`src/rtl/mips_muldiv_unit.sv`:
```
// Iterative radix-2 multiply/divide unit beside the EX stage; owns HI/LO and serves MTHI/MTLO.
// Every operation takes WIDTH+1 cycles from the start edge to the HI/LO update.
module mips_muldiv_unit #(
  parameter int WIDTH     = 32,
  parameter bit SIGNED_EN = 1'b1
) (
  input  logic             clk,
  input  logic             rst_n,
  input  logic             start_i,
  input  logic [1:0]       op_i,
  input  logic [WIDTH-1:0] a_i,
  input  logic [WIDTH-1:0] b_i,
  input  logic             flush_i,
  input  logic             wr_hi_i,
  input  logic             wr_lo_i,
  input  logic [WIDTH-1:0] wr_data_i,
  output logic             busy_o,
  output logic             done_o,
  output logic [WIDTH-1:0] hi_o,
  output logic [WIDTH-1:0] lo_o
);

  localparam int CW = $clog2(WIDTH + 1);

  typedef enum logic [1:0] {
    IDLE,
    RUN,
    FIX
  } stateT;

  stateT state, nextState;

  logic [CW-1:0]      stepCount;
  logic [WIDTH-1:0]   workHi, workLo, opReg, aRaw;
  logic               isDiv, negLo, negHi, divZero;
  logic [WIDTH-1:0]   hiReg, loReg;

  logic               signedOp, aNeg, bNeg, startAccept;
  logic [WIDTH-1:0]   aAbs, bAbs;
  logic [WIDTH:0]     mulSum, divShift, divTrial;
  logic               divOk;
  logic [2*WIDTH-1:0] product;
  logic [WIDTH-1:0]   fixHi, fixLo;

  // Operand conditioning: magnitudes and sign flags captured at the start edge
  always_comb begin
    signedOp    = SIGNED_EN && !op_i[0];
    aNeg        = signedOp && a_i[WIDTH-1];
    bNeg        = signedOp && b_i[WIDTH-1];
    aAbs        = aNeg ? -a_i : a_i;
    bAbs        = bNeg ? -b_i : b_i;
    startAccept = (state == IDLE) && start_i && !flush_i;
  end

  // One radix-2 step: shift-add multiply or restoring-divide trial subtraction
  always_comb begin
    mulSum   = {1'b0, workHi} + (workLo[0] ? {1'b0, opReg} : '0);
    divShift = {workHi, workLo[WIDTH-1]};
    divTrial = divShift - {1'b0, opReg};
    divOk    = !divTrial[WIDTH];
  end

  // Sign correction; divide by zero bypasses the iterated result entirely
  always_comb begin
    product = {workHi, workLo};
    fixHi   = workHi;
    fixLo   = workLo;
    if (!isDiv) begin
      if (negLo) product = -product;
      fixHi = product[2*WIDTH-1:WIDTH];
      fixLo = product[WIDTH-1:0];
    end else if (divZero) begin
      fixHi = aRaw;
      fixLo = '1;
    end else begin
      fixHi = negHi ? -workHi : workHi;
      fixLo = negLo ? -workLo : workLo;
    end
  end

  always_ff @(posedge clk or negedge rst_n) begin
    if (!rst_n) state <= IDLE;
    else        state <= nextState;
  end

  always_comb begin
    nextState = state;
    case (state)
      IDLE: if (startAccept) nextState = RUN;
      RUN: begin
        if (flush_i)                             nextState = IDLE;
        else if (stepCount == CW'(WIDTH - 1))    nextState = FIX;
      end
      FIX:     nextState = IDLE;
      default: nextState = IDLE;
    endcase
  end

  // Working datapath plus architectural HI/LO, which only change on MTHI/MTLO or FIX
  always_ff @(posedge clk or negedge rst_n) begin
    if (!rst_n) begin
      stepCount <= '0;
      workHi    <= '0;
      workLo    <= '0;
      opReg     <= '0;
      aRaw      <= '0;
      isDiv     <= 1'b0;
      negLo     <= 1'b0;
      negHi     <= 1'b0;
      divZero   <= 1'b0;
      hiReg     <= '0;
      loReg     <= '0;
      done_o    <= 1'b0;
    end else begin
      done_o <= (state == FIX) && !flush_i;
      case (state)
        IDLE: begin
          if (wr_hi_i) hiReg <= wr_data_i;
          if (wr_lo_i) loReg <= wr_data_i;
          if (startAccept) begin
            stepCount <= '0;
            workHi    <= '0;
            workLo    <= op_i[1] ? aAbs : bAbs;
            opReg     <= op_i[1] ? bAbs : aAbs;
            aRaw      <= a_i;
            isDiv     <= op_i[1];
            negLo     <= aNeg ^ bNeg;
            negHi     <= aNeg;
            divZero   <= op_i[1] && (b_i == '0);
          end
        end
        RUN: begin
          if (!flush_i) begin
            stepCount <= stepCount + 1'b1;
            if (isDiv) begin
              workHi <= divOk ? divTrial[WIDTH-1:0] : divShift[WIDTH-1:0];
              workLo <= {workLo[WIDTH-2:0], divOk};
            end else begin
              {workHi, workLo} <= {mulSum, workLo[WIDTH-1:1]};
            end
          end
        end
        FIX: begin
          if (!flush_i) begin
            hiReg <= fixHi;
            loReg <= fixLo;
          end
        end
        default: ;
      endcase
    end
  end

  assign busy_o = (state != IDLE);
  assign hi_o   = hiReg;
  assign lo_o   = loReg;

endmodule

```
`config.mk`:
```
export PLATFORM = asap7
export DESIGN_NAME = mips_muldiv_unit
export DESIGN_NICKNAME = d
export VERILOG_FILES = /design/src/rtl/mips_muldiv_unit.sv
export SDC_FILE = /design/constraint.sdc
export NUM_CORES = 1
export LEC_CHECK = 0
export BUFFER_PORTS_ARGS = -buffer_cell BUFx2_ASAP7_75t_R
export CORE_MARGIN = 2
export CORE_UTILIZATION = 45
export CORNER = BC
export CTS_CLUSTER_SIZE = 24
export DETAILED_ROUTE_END_ITERATION = 16
export PLACE_DENSITY_LB_ADDON = 0.15
export REMOVE_ABC_BUFFERS = 1
export SLEW_MARGIN = 20
export SYNTH_ARGS = -nofsm -noshare
export SYNTH_HDL_FRONTEND = slang
export SYNTH_SLANG_ARGS = --single-unit
```
`constraint.sdc`:
```
# times in ps, capacitances in fF
create_clock -name clk -period 580 [get_ports clk]
set_input_delay 87 -clock clk [delete_from_list [all_inputs] [get_ports clk]]
set_output_delay 87 -clock clk [all_outputs]
set_load 2 [all_outputs]
```
Yosys cells after proc, flatten, opt, wreduce, memory -nomap -nowiden:

Cells that the tools add are included.

* output and inout port bits: 66
* logic and storage cells: 84
* bits in registers: 205

* reduce and logical (&&, ||, !) cells: 19
* eq/ne operators: 9
* add/sub/neg operators: 8
* mux-type cells: 34
* bitwise operators: 1

Operator list (number)
* $mux W32: 22
* $pmux W32 S2: 4
* $neg A32 Y32: 4
* $mux W64: 1
* $neg A64 Y64: 1
* $add A32 B32 Y33: 1
* $sub A33 B32 Y33: 1
* $logic_not A32 Y1: 1
* $mux W6: 2
* $pmux W6 S2: 1
* $ne A2 B2 Y1 const B: 5
* $reduce_and A3 Y1: 3
* $add A6 B1 Y6 const B: 1
* $eq A6 B5 Y1 const B: 1
* $logic_and A1 B1 Y1: 6
* $mux W2: 3
* $reduce_bool A2 Y1: 3
* $pmux W2 S2: 1
* $reduce_and A2 Y1: 2
* $logic_not A1 Y1: 3
* $ne A3 B3 Y1 const B: 1
* $eq A2 B1 Y1 const B: 1
* $eq A2 B2 Y1 const B: 1
* $logic_not A2 Y1: 1
* $xor A1 B1 Y1: 1

Logic depth before layout (Yosys ltp):

Gate-level depths: netlist (run 1).

* word-level depth: 6
* mapped depth: 17
* gate-level depth less buffers: 12

Least setup slack after synthesis (run 1):

Ideal clock, no wire load.

* path type: flip-flop to flip-flop
* start point: register workLo[0]
* end point: register workHi[25]
* path slack: 118.2 ps
* cell stages (with the launch flop): 18
* clock period less this slack: 461.8 ps
* arrival time: 447.0 ps
* required time: 565.3 ps
* buffers on the path: 5
* cells stage by stage: DFFASRHQNx1 -> BUFx2 -> BUFx2 -> BUFx2 -> BUFx2 -> BUFx2 -> OR3x1 -> FAx1 -> INVx1 -> OA31x2 -> NAND3x1 -> AND5x1 -> AOI211x1 -> OR3x1 -> AO31x2 -> NAND3x1 -> AND3x1 -> AO211x2

* longest elaborated chain between the ends: 5

RTL lines
* start: declaration: line 34 `logic [WIDTH-1:0] workHi, workLo, opReg, aRaw;`
* start signal: assignment: line 123 `workLo <= op_i[1] ? aAbs : bAbs;`
* start signal: assignment: line 137 `workLo <= {workLo[WIDTH-2:0], divOk};`
* start signal: assignment: line 139 `{workHi, workLo} <= {mulSum, workLo[WIDTH-1:1]};`
* $mux W32: line 57 `mulSum = {1'b0, workHi} + (workLo[0] ? {1'b0, opReg} : '0);`
* $add A32 B32 Y33: line 57
* $mux W32: line 135 `if (isDiv) begin`
* $mux W32: line 133 `if (!flush_i) begin`
* $pmux W32 S2: line 116 `case (state)`
* end signal: assignment: line 136 `workHi <= divOk ? divTrial[WIDTH-1:0] : divShift[WIDTH-1:0];`
* end signal: assignment: line 139
* end: declaration: line 34

Every way passes these cells. The select of a mux whose other input is x is not followed.
A chain may end at the register's enable or synchronous reset.

Final worst setup path (run 1):

* start point: register workHi[12]
* end point: register workHi[15]

* longest elaborated chain between the ends: 5

RTL lines
* $sub A33 B32 Y33: line 59 `divTrial = divShift - {1'b0, opReg};`
* $mux W32: line 136
* $mux W32 (*): line 135
* $mux W32 (*): line 133
* $pmux W32 S2 (*): line 116

Every way passes the cells marked *; elsewhere a longest branch is shown, timed or not. The select of a mux whose other input is x is not followed.

==> flow_summary.toml, run 1 <==
[placed_design]
port_buffers = 169
pre_cts_slack_ps = 135
routabilityCongestion = 0.598
dp_hpwl_um = 7380

[detailed_routing]
drt-m2-wl_um = 3540
avgRoutedWirePerCell_um = 3.18
route.detailed.drc = 0
viasPerCell = 8.58
dr.first_iter.drc_count = 792
m4WireLength_um = 1120
wl_um = 9640
route.m3.wl_um = 4720
vias = 26000
ant_nets = 0
firstDrtPassIters = 4

[power_and_ir_drop]
clkPwrFrac = 0.109
switchingPower_mw = 1.94
comb_power_share = 0.679
ir_drop_uv = 4900
p_leak_nw = 208
intPower_mw = 2.52
power_frac_seq = 0.212
power.density_nw_per_um2 = 13000
switching_share = 0.435

[critical_path]
critPathLaunch = "workHi[12]$_DFFE_PN0P_"
end_kind = "register"
cp-start-kind = "register"
cpMaxStageDelayCell = "DFFASRHQNx1"
cp.arrival_ps = 505
cp_max_fo = 36
crit_chain = "INVx1 > AO22x1 > AO221x1 > OA211x2 > AO32x1 > OAI21x1 > AO211x2 > AND3x1 > XNOR2x2 > AO222x2"
cp.required_ps = 641
crit_path_max_incr_delay_ps = 78
crit_type = "register to register"
reg2reg_from = "workHi[12]$_DFFE_PN0P_"

[cells_and_area]
regArea_sq_um = 77.7
final_common_cell = "AO21x1"
n_antenna_cell = 0
syn_to_final_growth_pct = 7.17
utilization = 0.487
fillers = 3830
final_cell_mix = "AO21x1, XNOR2x2, DFFASRHQNx1, TIEHIx1, INVx1"
drive_above_1_share = 0.394
multiInputGateArea_sq_um = 218
nets = 2886

[clocking]
cts_max_level = 1
clkSinkCount = 205
postCtsHoldBufs = 0
root_buffer = "BUFx8"
postCtsSetupBuffers = 0
clkTransAtPathRegs_ps = 12
cts_buffer_depth = 3
cts_tree = "done"
clock_latency_ps = 67
cts_buffers = 15
cts_resized = 0

[yosys]
synth-xor-area-share = 0.141
synthAdderAreaFrac = 0.0132
syn_inst = 2565
yosys_warnings = 1
yosys.area_share.simple = 0.228
synth-main-ff-cell = "DFFASRHQNx1"
synthesis.area_sq_um = 319
ys_seq_area_frac = 0.243
yosysTopAreaCell = "DFFASRHQNx1"
ys_ff_latch = 205
synth_compound_area_frac = 0.301
synth.avg_cell_area_sq_um = 0.124
synth_area_leaders = "DFFASRHQNx1, XNOR2x2, AO21x1"
synth_top_area_share = 0.243
ys_types = 44
synth_comb_area_leader = "compound AO/OA/AOI/OAI gates"
async_flop_share = 1.00

[sta]
setup_viol = 0
slew_headroom = 0.239
clock_skew_ps = 5.92
hold_ws_ps = 28.4
hold_violations = 0
min_period_ps = 443
fin_crit_sh = 0.764
rsz0062_at_grt = "no"
worstMarginPinSlew_ps = 243
worst_slack_ps = 137
slew_violations = 0
fmax_ghz = 2.26

[floorplan]
core_area_sq_um = 703
io_pins = 170
die_area_sq_um = 938
die_w_um = 30.6
initial_core_util = 0.454
chipHeight_um = 30.6
rows = 98

[global_routing]
grt_max_degree = 77
grt_pass1_wl_um = 13900
grt_pass1_vias = 22600
grtUsageTotal = 0.118
grt-ovfl-total = 0

[job]
cap_viol_max_count = 0

[outcome]
status = "completed"

[hold_path]
hp-class = "input port to async pin"
==> critical path, delay by kind of cell (launching register included) <==
kind                   cells  cell delay, ps
flip-flops                 1              78
AO/OA/AOI/OAI              7             234
XOR/XNOR                   1              25
AND/OR/NAND/NOR            1              34
buffers and inverters      1              49
==> logic make-up (layout without fill, tap and decap cells) <==
| group | Yosys count | in the layout |
|---|---|---|
| AND/OR/NAND/NOR | 801 | 801 |
| AO/OA/AOI/OAI | 852 | 852 |
| other | 1 | 205 |
| flip-flops | 205 | 205 |
| adder cells (fa/ha/maj) | 31 | 31 |
| buffers and inverters | 394 | 413 |
| XOR/XNOR | 281 | 281 |
==> state kept, by name (all words and copies together) (netlist names) <==
register / flops
opReg: 32
done_o: 1
state: 2
negLo: 1
hi_o: 32
aRaw: 32
workLo: 32
negHi: 1
stepCount: 6
isDiv: 1
workHi: 32
lo_o: 32
divZero: 1
==> final timing paths <==
kind                                          end  slack, ps  depth (start not counted)
setup / recovery           workHi[15]$_DFFE_PN0P_        137                         10
hold / removal               hi_o[28]$_DFFE_PN0P_         28                          1
setup reg to reg           workHi[15]$_DFFE_PN0P_        137                         10
hold reg to reg               lo_o[8]$_DFFE_PN0P_         39                          1
max in group asynchronous   opReg[22]$_DFFE_PN0P_        386                          3
min in group clk              aRaw[4]$_DFFE_PN0P_         37                          2
==> area by class of cell <==
cell class,count,area share
clock inverter,6,0.00234
sequential,205,0.227
clock buffer,19,0.0153
tap,246,0.0210
multi-input combinational,1965,0.637
timing repair buffer,204,0.0468
tie,205,0.0262
inverter,184,0.0236
==> metrics by stage <==
stage / setup TNS, ps / cell area (sq um) / std cells / power [mW]
6_report: 0 / 342 / 3034 / 4.46
5_1_grt: 0 / 342 / 3034 / 4.58
4_1_cts: 0 / 342 / 3033 / 4.43
3_5_place_dp: 0 / 336 / 3008 / 3.95
3_3_place_gp: 0 / 335 / 3006 / 3.93
2_1_floorplan: -172 / 313 / 2559 / 3.52
==> power groups by stage <==
stage	Clock, mW	Sequential, mW	Combinational, mW
after floorplan	0	0.976	2.54
after global placement	0	0.950	2.98
after detailed placement	0	0.953	2.99
after CTS	0.490	0.943	3.00
after global routing	0.507	0.957	3.12
final	0.487	0.945	3.03
==> synth_stat cells, types with 88 or more instances <==
library cell	count
DFFASRHQNx1	205
BUFx2	209
INVx1	183
OR3x1	88
NAND2x1	156
AND2x2	164
NOR2x1	131
OA21x2	101
AO21x1	322
OA211x2	150
XNOR2x2	242
AND3x1	103
==> routing by layer <==
layer	global-route usage	share of wire
M7	0	0
M6	0	0
M5	0.0211	0.027
M4	0.0270	0.12
M3	0.245	0.49
M2	0.282	0.37
No activity file was read; power rests on OpenSTA's default activity.
==> run 2, diff against run 1 <==
Settings changed: ABC_AREA set to 1.
Clock period 580 ps to 410 ps, I/O delays scaled along.
==> run 2 against run 1 <==
Against the previous run: first-iteration DRC count shrank 29%; total power grew 54%; fmax grew 25%; register-to-register slack lost 82 ps; sequential power grew 41%.
==> flow_summary.toml, run 2 <==
[floorplan]
die_w_um = 32.3
initial_core_util = 0.455
core_area_sq_um = 793
io_pins = 170
chipHeight_um = 32.3
rows = 104
die_area_sq_um = 1040

[power_and_ir_drop]
p_leak_nw = 219
comb_power_share = 0.713
power_frac_seq = 0.194
switching_share = 0.534
clkPwrFrac = 0.093
ir_drop_uv = 5490
intPower_mw = 3.20
power.density_nw_per_um2 = 17800
switchingPower_mw = 3.66
power_mw = 6.86

[sta]
fin_crit_sh = 0.867
rsz0062_at_grt = "no"
slew_violations = 0
setup_viol = 0
setup_tns_ps = 0
fmax_ghz = 2.81
slew_headroom = 0.308
worstMarginPinSlew_ps = 221
hold_violations = 0
min_period_ps = 356
clock_skew_ps = 6.32
worst_slack_ps = 54.5

[yosys]
ys_types = 46
synthTopCellsByCount = "INVx1, NOR2x1, NAND2x1"
synthesis.area_sq_um = 361
ys_seq_area_frac = 0.215
synth_top_area_share = 0.215
synth_area_leaders = "DFFASRHQNx1, NOR2x1, NAND2x1"
ys_ff_latch = 205
yosys.cell_count.top_type = "INVx1"
synth.avg_cell_area_sq_um = 0.114
syn_inst = 3173
yosys_warnings = 1
async_flop_share = 1.00
yosysTopAreaCell = "DFFASRHQNx1"
synth-main-ff-cell = "DFFASRHQNx1"

[critical_path]
crit_path_max_incr_delay_ps = 78
worst-path-buf-inv = 3
crit_type = "register to register"
cpMaxStageDelayCell = "DFFASRHQNx1"
cp.required_ps = 459
crit_family = "simple AND/OR/NAND/NOR gates"
cp_common_cell = "NAND2x2"
cp.arrival_ps = 405
cp-start-kind = "register"
cp_max_fo = 22
critPathLaunch = "workHi[27]$_DFFE_PN0P_"
crit_chain = "INVx5 > NAND2x2 > NAND2x2 > NOR2x2 > NAND2x2 > NOR2x2 > NAND2x2 > INVx2 > OAI21x1 > NAND3x1 > NAND2x2 > BUFx3 > AND3x1 > OAI21x1 > NAND2x1"
reg2reg_from = "workHi[27]$_DFFE_PN0P_"
end_kind = "register"

[cells_and_area]
n_antenna_cell = 0
fillers = 4383
nets = 3540
syn_to_final_growth_pct = 6.80
regArea_sq_um = 77.7
multiInputGateArea_sq_um = 247
final_cell_mix = "INVx1, NOR2x1, NAND2x1"
drive_above_1_share = 0.232
final_common_cell = "INVx1"

[clocking]
postCtsHoldBufs = 0
cts_buffer_depth = 3
clock_latency_ps = 66
cts_tree = "done"
root_buffer = "BUFx8"
cts_buffers = 14
postCtsSetupBuffers = 0
clkTransAtPathRegs_ps = 17
cts_resized = 0
cts_max_level = 1
clkSinkCount = 205

[placed_design]
dp_hpwl_um = 9140
port_buffers = 169
pre_cts_slack_ps = 65.3
routabilityCongestion = 0.643

[hold_path]
holdCritStartpoint = "a_i[29]"
hp-class = "input port to register"

[global_routing]
grt-ovfl-total = 0
grt_max_degree = 117
grt_pass1_wl_um = 16100
grt_pass1_vias = 25400
grtUsageTotal = 0.125

[detailed_routing]
viasPerCell = 7.87
firstDrtPassIters = 4
wl_um = 11300
dr.first_iter.drc_count = 563
vias = 29200
ant_nets = 0
route.detailed.drc = 0
avgRoutedWirePerCell_um = 3.04

[outcome]
status = "completed"

[job]
cap_viol_max_count = 0
run 2: cell types whose count changed in the layout (fill, tap and decap cells not counted), sizes merged, moves of 185 or more:
cell	previous run	this run
AOI21	39	256
INV	189	455
XNOR2	243	28
OAI21	58	243
NAND2	156	386
NOR2	131	395
run 2: final timing paths:
check                           cells past startpoint  slack [ps]                    end
worst max-delay path                               15          54  workHi[2]$_DFFE_PN0P_
worst min-delay path                                2           9   aRaw[29]$_DFFE_PN0P_
worst max register to register                     15          54  workHi[2]$_DFFE_PN0P_
worst min register to register                      1          40   hi_o[14]$_DFFE_PN0P_
max in group asynchronous                           2         260   aRaw[17]$_DFFE_PN0P_
min in group asynchronous                           1          10    hi_o[7]$_DFFE_PN0P_
run 2: final cells by class:
type                       instances  area share
sequential                       205       0.202
tap                              261      0.0197
timing repair buffer             221      0.0470
multi-input combinational       2334       0.641
inverter                         453      0.0535
clock buffer                      20      0.0128
clock inverter                     3     0.00129
tie                              205      0.0233
run 2: metrics by stage:
| step | instance area (sq um) | utilization | hold slack, ps | instances |
|---|---|---|---|---|
| floorplan | 354 | - | 38.3 | 3197 |
| global placement | 380 | 0.479 | 39.4 | 3677 |
| detailed placement | 380 | 0.479 | 39.5 | 3677 |
| CTS | 385 | 0.485 | 4.89 | 3700 |
| global route | 386 | 0.486 | 5.45 | 3702 |
| finish | 386 | 0.486 | 8.74 | 3702 |
run 2: layer usage:
metal	part of all wire	wire length (um)	GRT usage
M7	0	0	0.0000533
M6	0.00027	3	0.0000588
M5	0.030	343	0.0213
M4	0.11	1260	0.0349
M3	0.49	5470	0.259
M2	0.37	4190	0.292
run 2: power groups by stage:
stage / combinational [mW] / sequential [mW] / clock (mW)
after floorplan: 4.25 / 1.31 / 0
after global placement: 4.82 / 1.33 / 0
after detailed placement: 4.84 / 1.33 / 0
after CTS: 4.85 / 1.32 / 0.641
after global routing: 5.05 / 1.34 / 0.661
final: 4.89 / 1.33 / 0.639
run 2: worst register-to-register path, stage delays in order (launching register included):
cell	delay, ps
DFFASRHQNx1	78
INVx5	29
NAND2x2	17
NAND2x2	18
NOR2x2	15
NAND2x2	14
NOR2x2	14
NAND2x2	14
INVx2	8
OAI21x1	11
NAND3x1	15
NAND2x2	21
BUFx3	37
AND3x1	32
OAI21x1	8
NAND2x1	8
run 2: cell families (layout without fill, tap and decap cells):
| logic type | Yosys count | in the layout | synth area share |
|---|---|---|---|
| fa+ha+maj | 4 | 4 | 0.00186 |
| simple gates | 1123 | 1123 | 0.296 |
| compound gates | 1047 | 1047 | 0.315 |
| other cells | 1 | 205 | 0.000121 |
| xor+xnor | 160 | 160 | 0.0712 |
| flops | 205 | 205 | 0.215 |
| buf+inv | 633 | 697 | 0.101 |
==> run 3, diff against run 2 <==
Settings changed: CTS_BUF_LIST set to BUFx2_ASAP7_75t_R.
==> run 3 against run 2 <==
Against the previous run: routed wire length increased by 0.99%; non-clock buffer count increased by 52; die area unchanged; largest cell class unchanged; largest power group unchanged.
==> flow_summary.toml, run 3 (same netlist as run 2, synthesis figures left out) <==
[critical_path]
cp-start-kind = "register"
crit_path_max_incr_delay_ps = 79
crit_chain = "INVx5 > NAND2x2 > NAND2x2 > NOR2x2 > NAND2x2 > NOR2x2 > NAND2x2 > INVx2 > OAI21x1 > NAND3x1 > NAND2x2 > BUFx3 > AND3x1 > OAI21x1 > NAND2x1"
reg2reg_from = "workHi[27]$_DFFE_PN0P_"
cpMaxStageDelayCell = "DFFASRHQNx1"
r2r_setup_slack_ps = 51
cp.required_ps = 470
cp_common_cell = "NAND2x2"
timing.rr.end = "workHi[2]$_DFFE_PN0P_"
end_kind = "register"
cp.arrival_ps = 420
crit_type = "register to register"
cp_max_fo = 22
r2r_cells = 15

[clocking]
clock_latency_ps = 77
clkTransAtPathRegs_ps = 21
clkSinkCount = 205
cts_buffers = 41
postCtsSetupBuffers = 0
cts_buffer_depth = 3
cts_tree = "done"
root_buffer = "BUFx2"
cts_max_level = 2

[sta]
slew_headroom = 0.333
slew_violations = 0
worstMarginPinSlew_ps = 213
min_period_ps = 359
rsz0062_at_grt = "no"
worst_slack_ps = 50.5
hold_violations = 0
clock_skew_ps = 8.55
fmax_ghz = 2.78
setup_viol = 0
fin_crit_sh = 0.877

[cells_and_area]
syn_to_final_growth_pct = 7.75
final_common_cell = "INVx1"
n_antenna_cell = 0
final_cell_mix = "INVx1, NOR2x1, NAND2x1"
regArea_sq_um = 77.7
nets = 3619
fillers = 4428
drive_above_1_share = 0.254
utilization = 0.491
multiInputGateArea_sq_um = 247

[floorplan]
die_area_sq_um = 1040
die_w_um = 32.3
io_pins = 170
chipHeight_um = 32.3
core_area_sq_um = 793
initial_core_util = 0.455
rows = 104

[power_and_ir_drop]
switching_share = 0.547
power_frac_seq = 0.197
switchingPower_mw = 3.69
clkPwrFrac = 0.077
intPower_mw = 3.06
comb_power_share = 0.726
ir_drop_uv = 5760
power.density_nw_per_um2 = 17400
p_leak_nw = 219

[detailed_routing]
ant_nets = 0
vias = 29700
firstDrtPassIters = 4
wl_um = 11400
m4WireLength_um = 1310
viasPerCell = 7.82
route.m3.wl_um = 5530
avgRoutedWirePerCell_um = 2.99
drt-m2-wl_um = 4170
dr.first_iter.drc_count = 609
route.detailed.drc = 0

[global_routing]
grt_pass1_wl_um = 16200
grtUsageTotal = 0.127
grt_max_degree = 117
grt-ovfl-total = 0
grt_pass1_vias = 25900

[job]
cap_viol_max_count = 0

[placed_design]
routabilityCongestion = 0.643
pre_cts_slack_ps = 65.3
port_buffers = 169
dp_hpwl_um = 9140

[hold_path]
hp-class = "input port to async pin"

[outcome]
status = "completed"
-- run 3: worst max path at each step --
stage | from | end | slack, ps | cells after the start
3_3_place_gp | workHi[27]$_DFFE_PN0P_ | workHi[2]$_DFFE_PN0P_ | 68 | 15
5_1_grt | workLo[31]$_DFFE_PN0P_ | workHi[30]$_DFFE_PN0P_ | 45 | 16
3_5_place_dp | workLo[0]$_DFFE_PN0P_ | workHi[27]$_DFFE_PN0P_ | 65 | 15
4_1_cts | workLo[0]$_DFFE_PN0P_ | workHi[27]$_DFFE_PN0P_ | 59 | 15
2_1_floorplan | state[0]$_DFFE_PN0P_ | stepCount[5]$_DFFE_PN0P_ | -505 | 7
6_report | workHi[27]$_DFFE_PN0P_ | workHi[2]$_DFFE_PN0P_ | 51 | 15
-- run 3: critical path: cells and delay by family, from the launching register on --
family	cells	cell delay (ps)
DFF	1	79
AOI/OAI and AO/OA	2	19
buffers and inverters	3	66
and+or+nand+nor	10	160
-- run 3: final cells by class --
class / count / area share
multi-input cells: 2334 / 0.635
flip-flops and latches: 205 / 0.200
repair buffers: 273 / 0.0563
inverters: 453 / 0.0530
tie cells: 205 / 0.0230
well taps: 261 / 0.0196
clock buffers: 58 / 0.0109
clock inverters: 14 / 0.00221
-- run 3: routing by layer --
layer,up-vias,global-route usage,part of all wire
M3,2158,0.261,0.49
M5,6,0.0238,0.031
M7,-,0,0
M4,248,0.0360,0.11
M2,16600,0.294,0.37
M1,10800,-,-
M6,0,0,0.00026
-- run 3: per-stage QoR --
stage	area [sq um]	setup TNS, ps	instances	hold slack, ps	power, mW
floorplan	354	-45775	3197	38.3	5.56
global placement	380	0	3677	39.4	6.15
detailed placement	380	0	3677	39.5	6.17
CTS	388	0	3797	0.240	6.70
global route	389	0	3803	1.08	6.95
finish	389	0	3803	8.03	6.75
-- run 3: power groups by stage --
stage	Combinational (mW)	Sequential (mW)	Clock, mW
after global routing	5.06	1.33	0.556
after floorplan	4.25	1.31	0
final	4.90	1.33	0.522
after global placement	4.82	1.33	0
after CTS	4.86	1.31	0.524
after detailed placement	4.84	1.33	0
-- run 3: timing repair --
item | 4_1_cts | 5_1_grt
resized for setup | 0 | 0
endpoints found under the hold margin | 48 | 4
hold buffers | 48 | 4
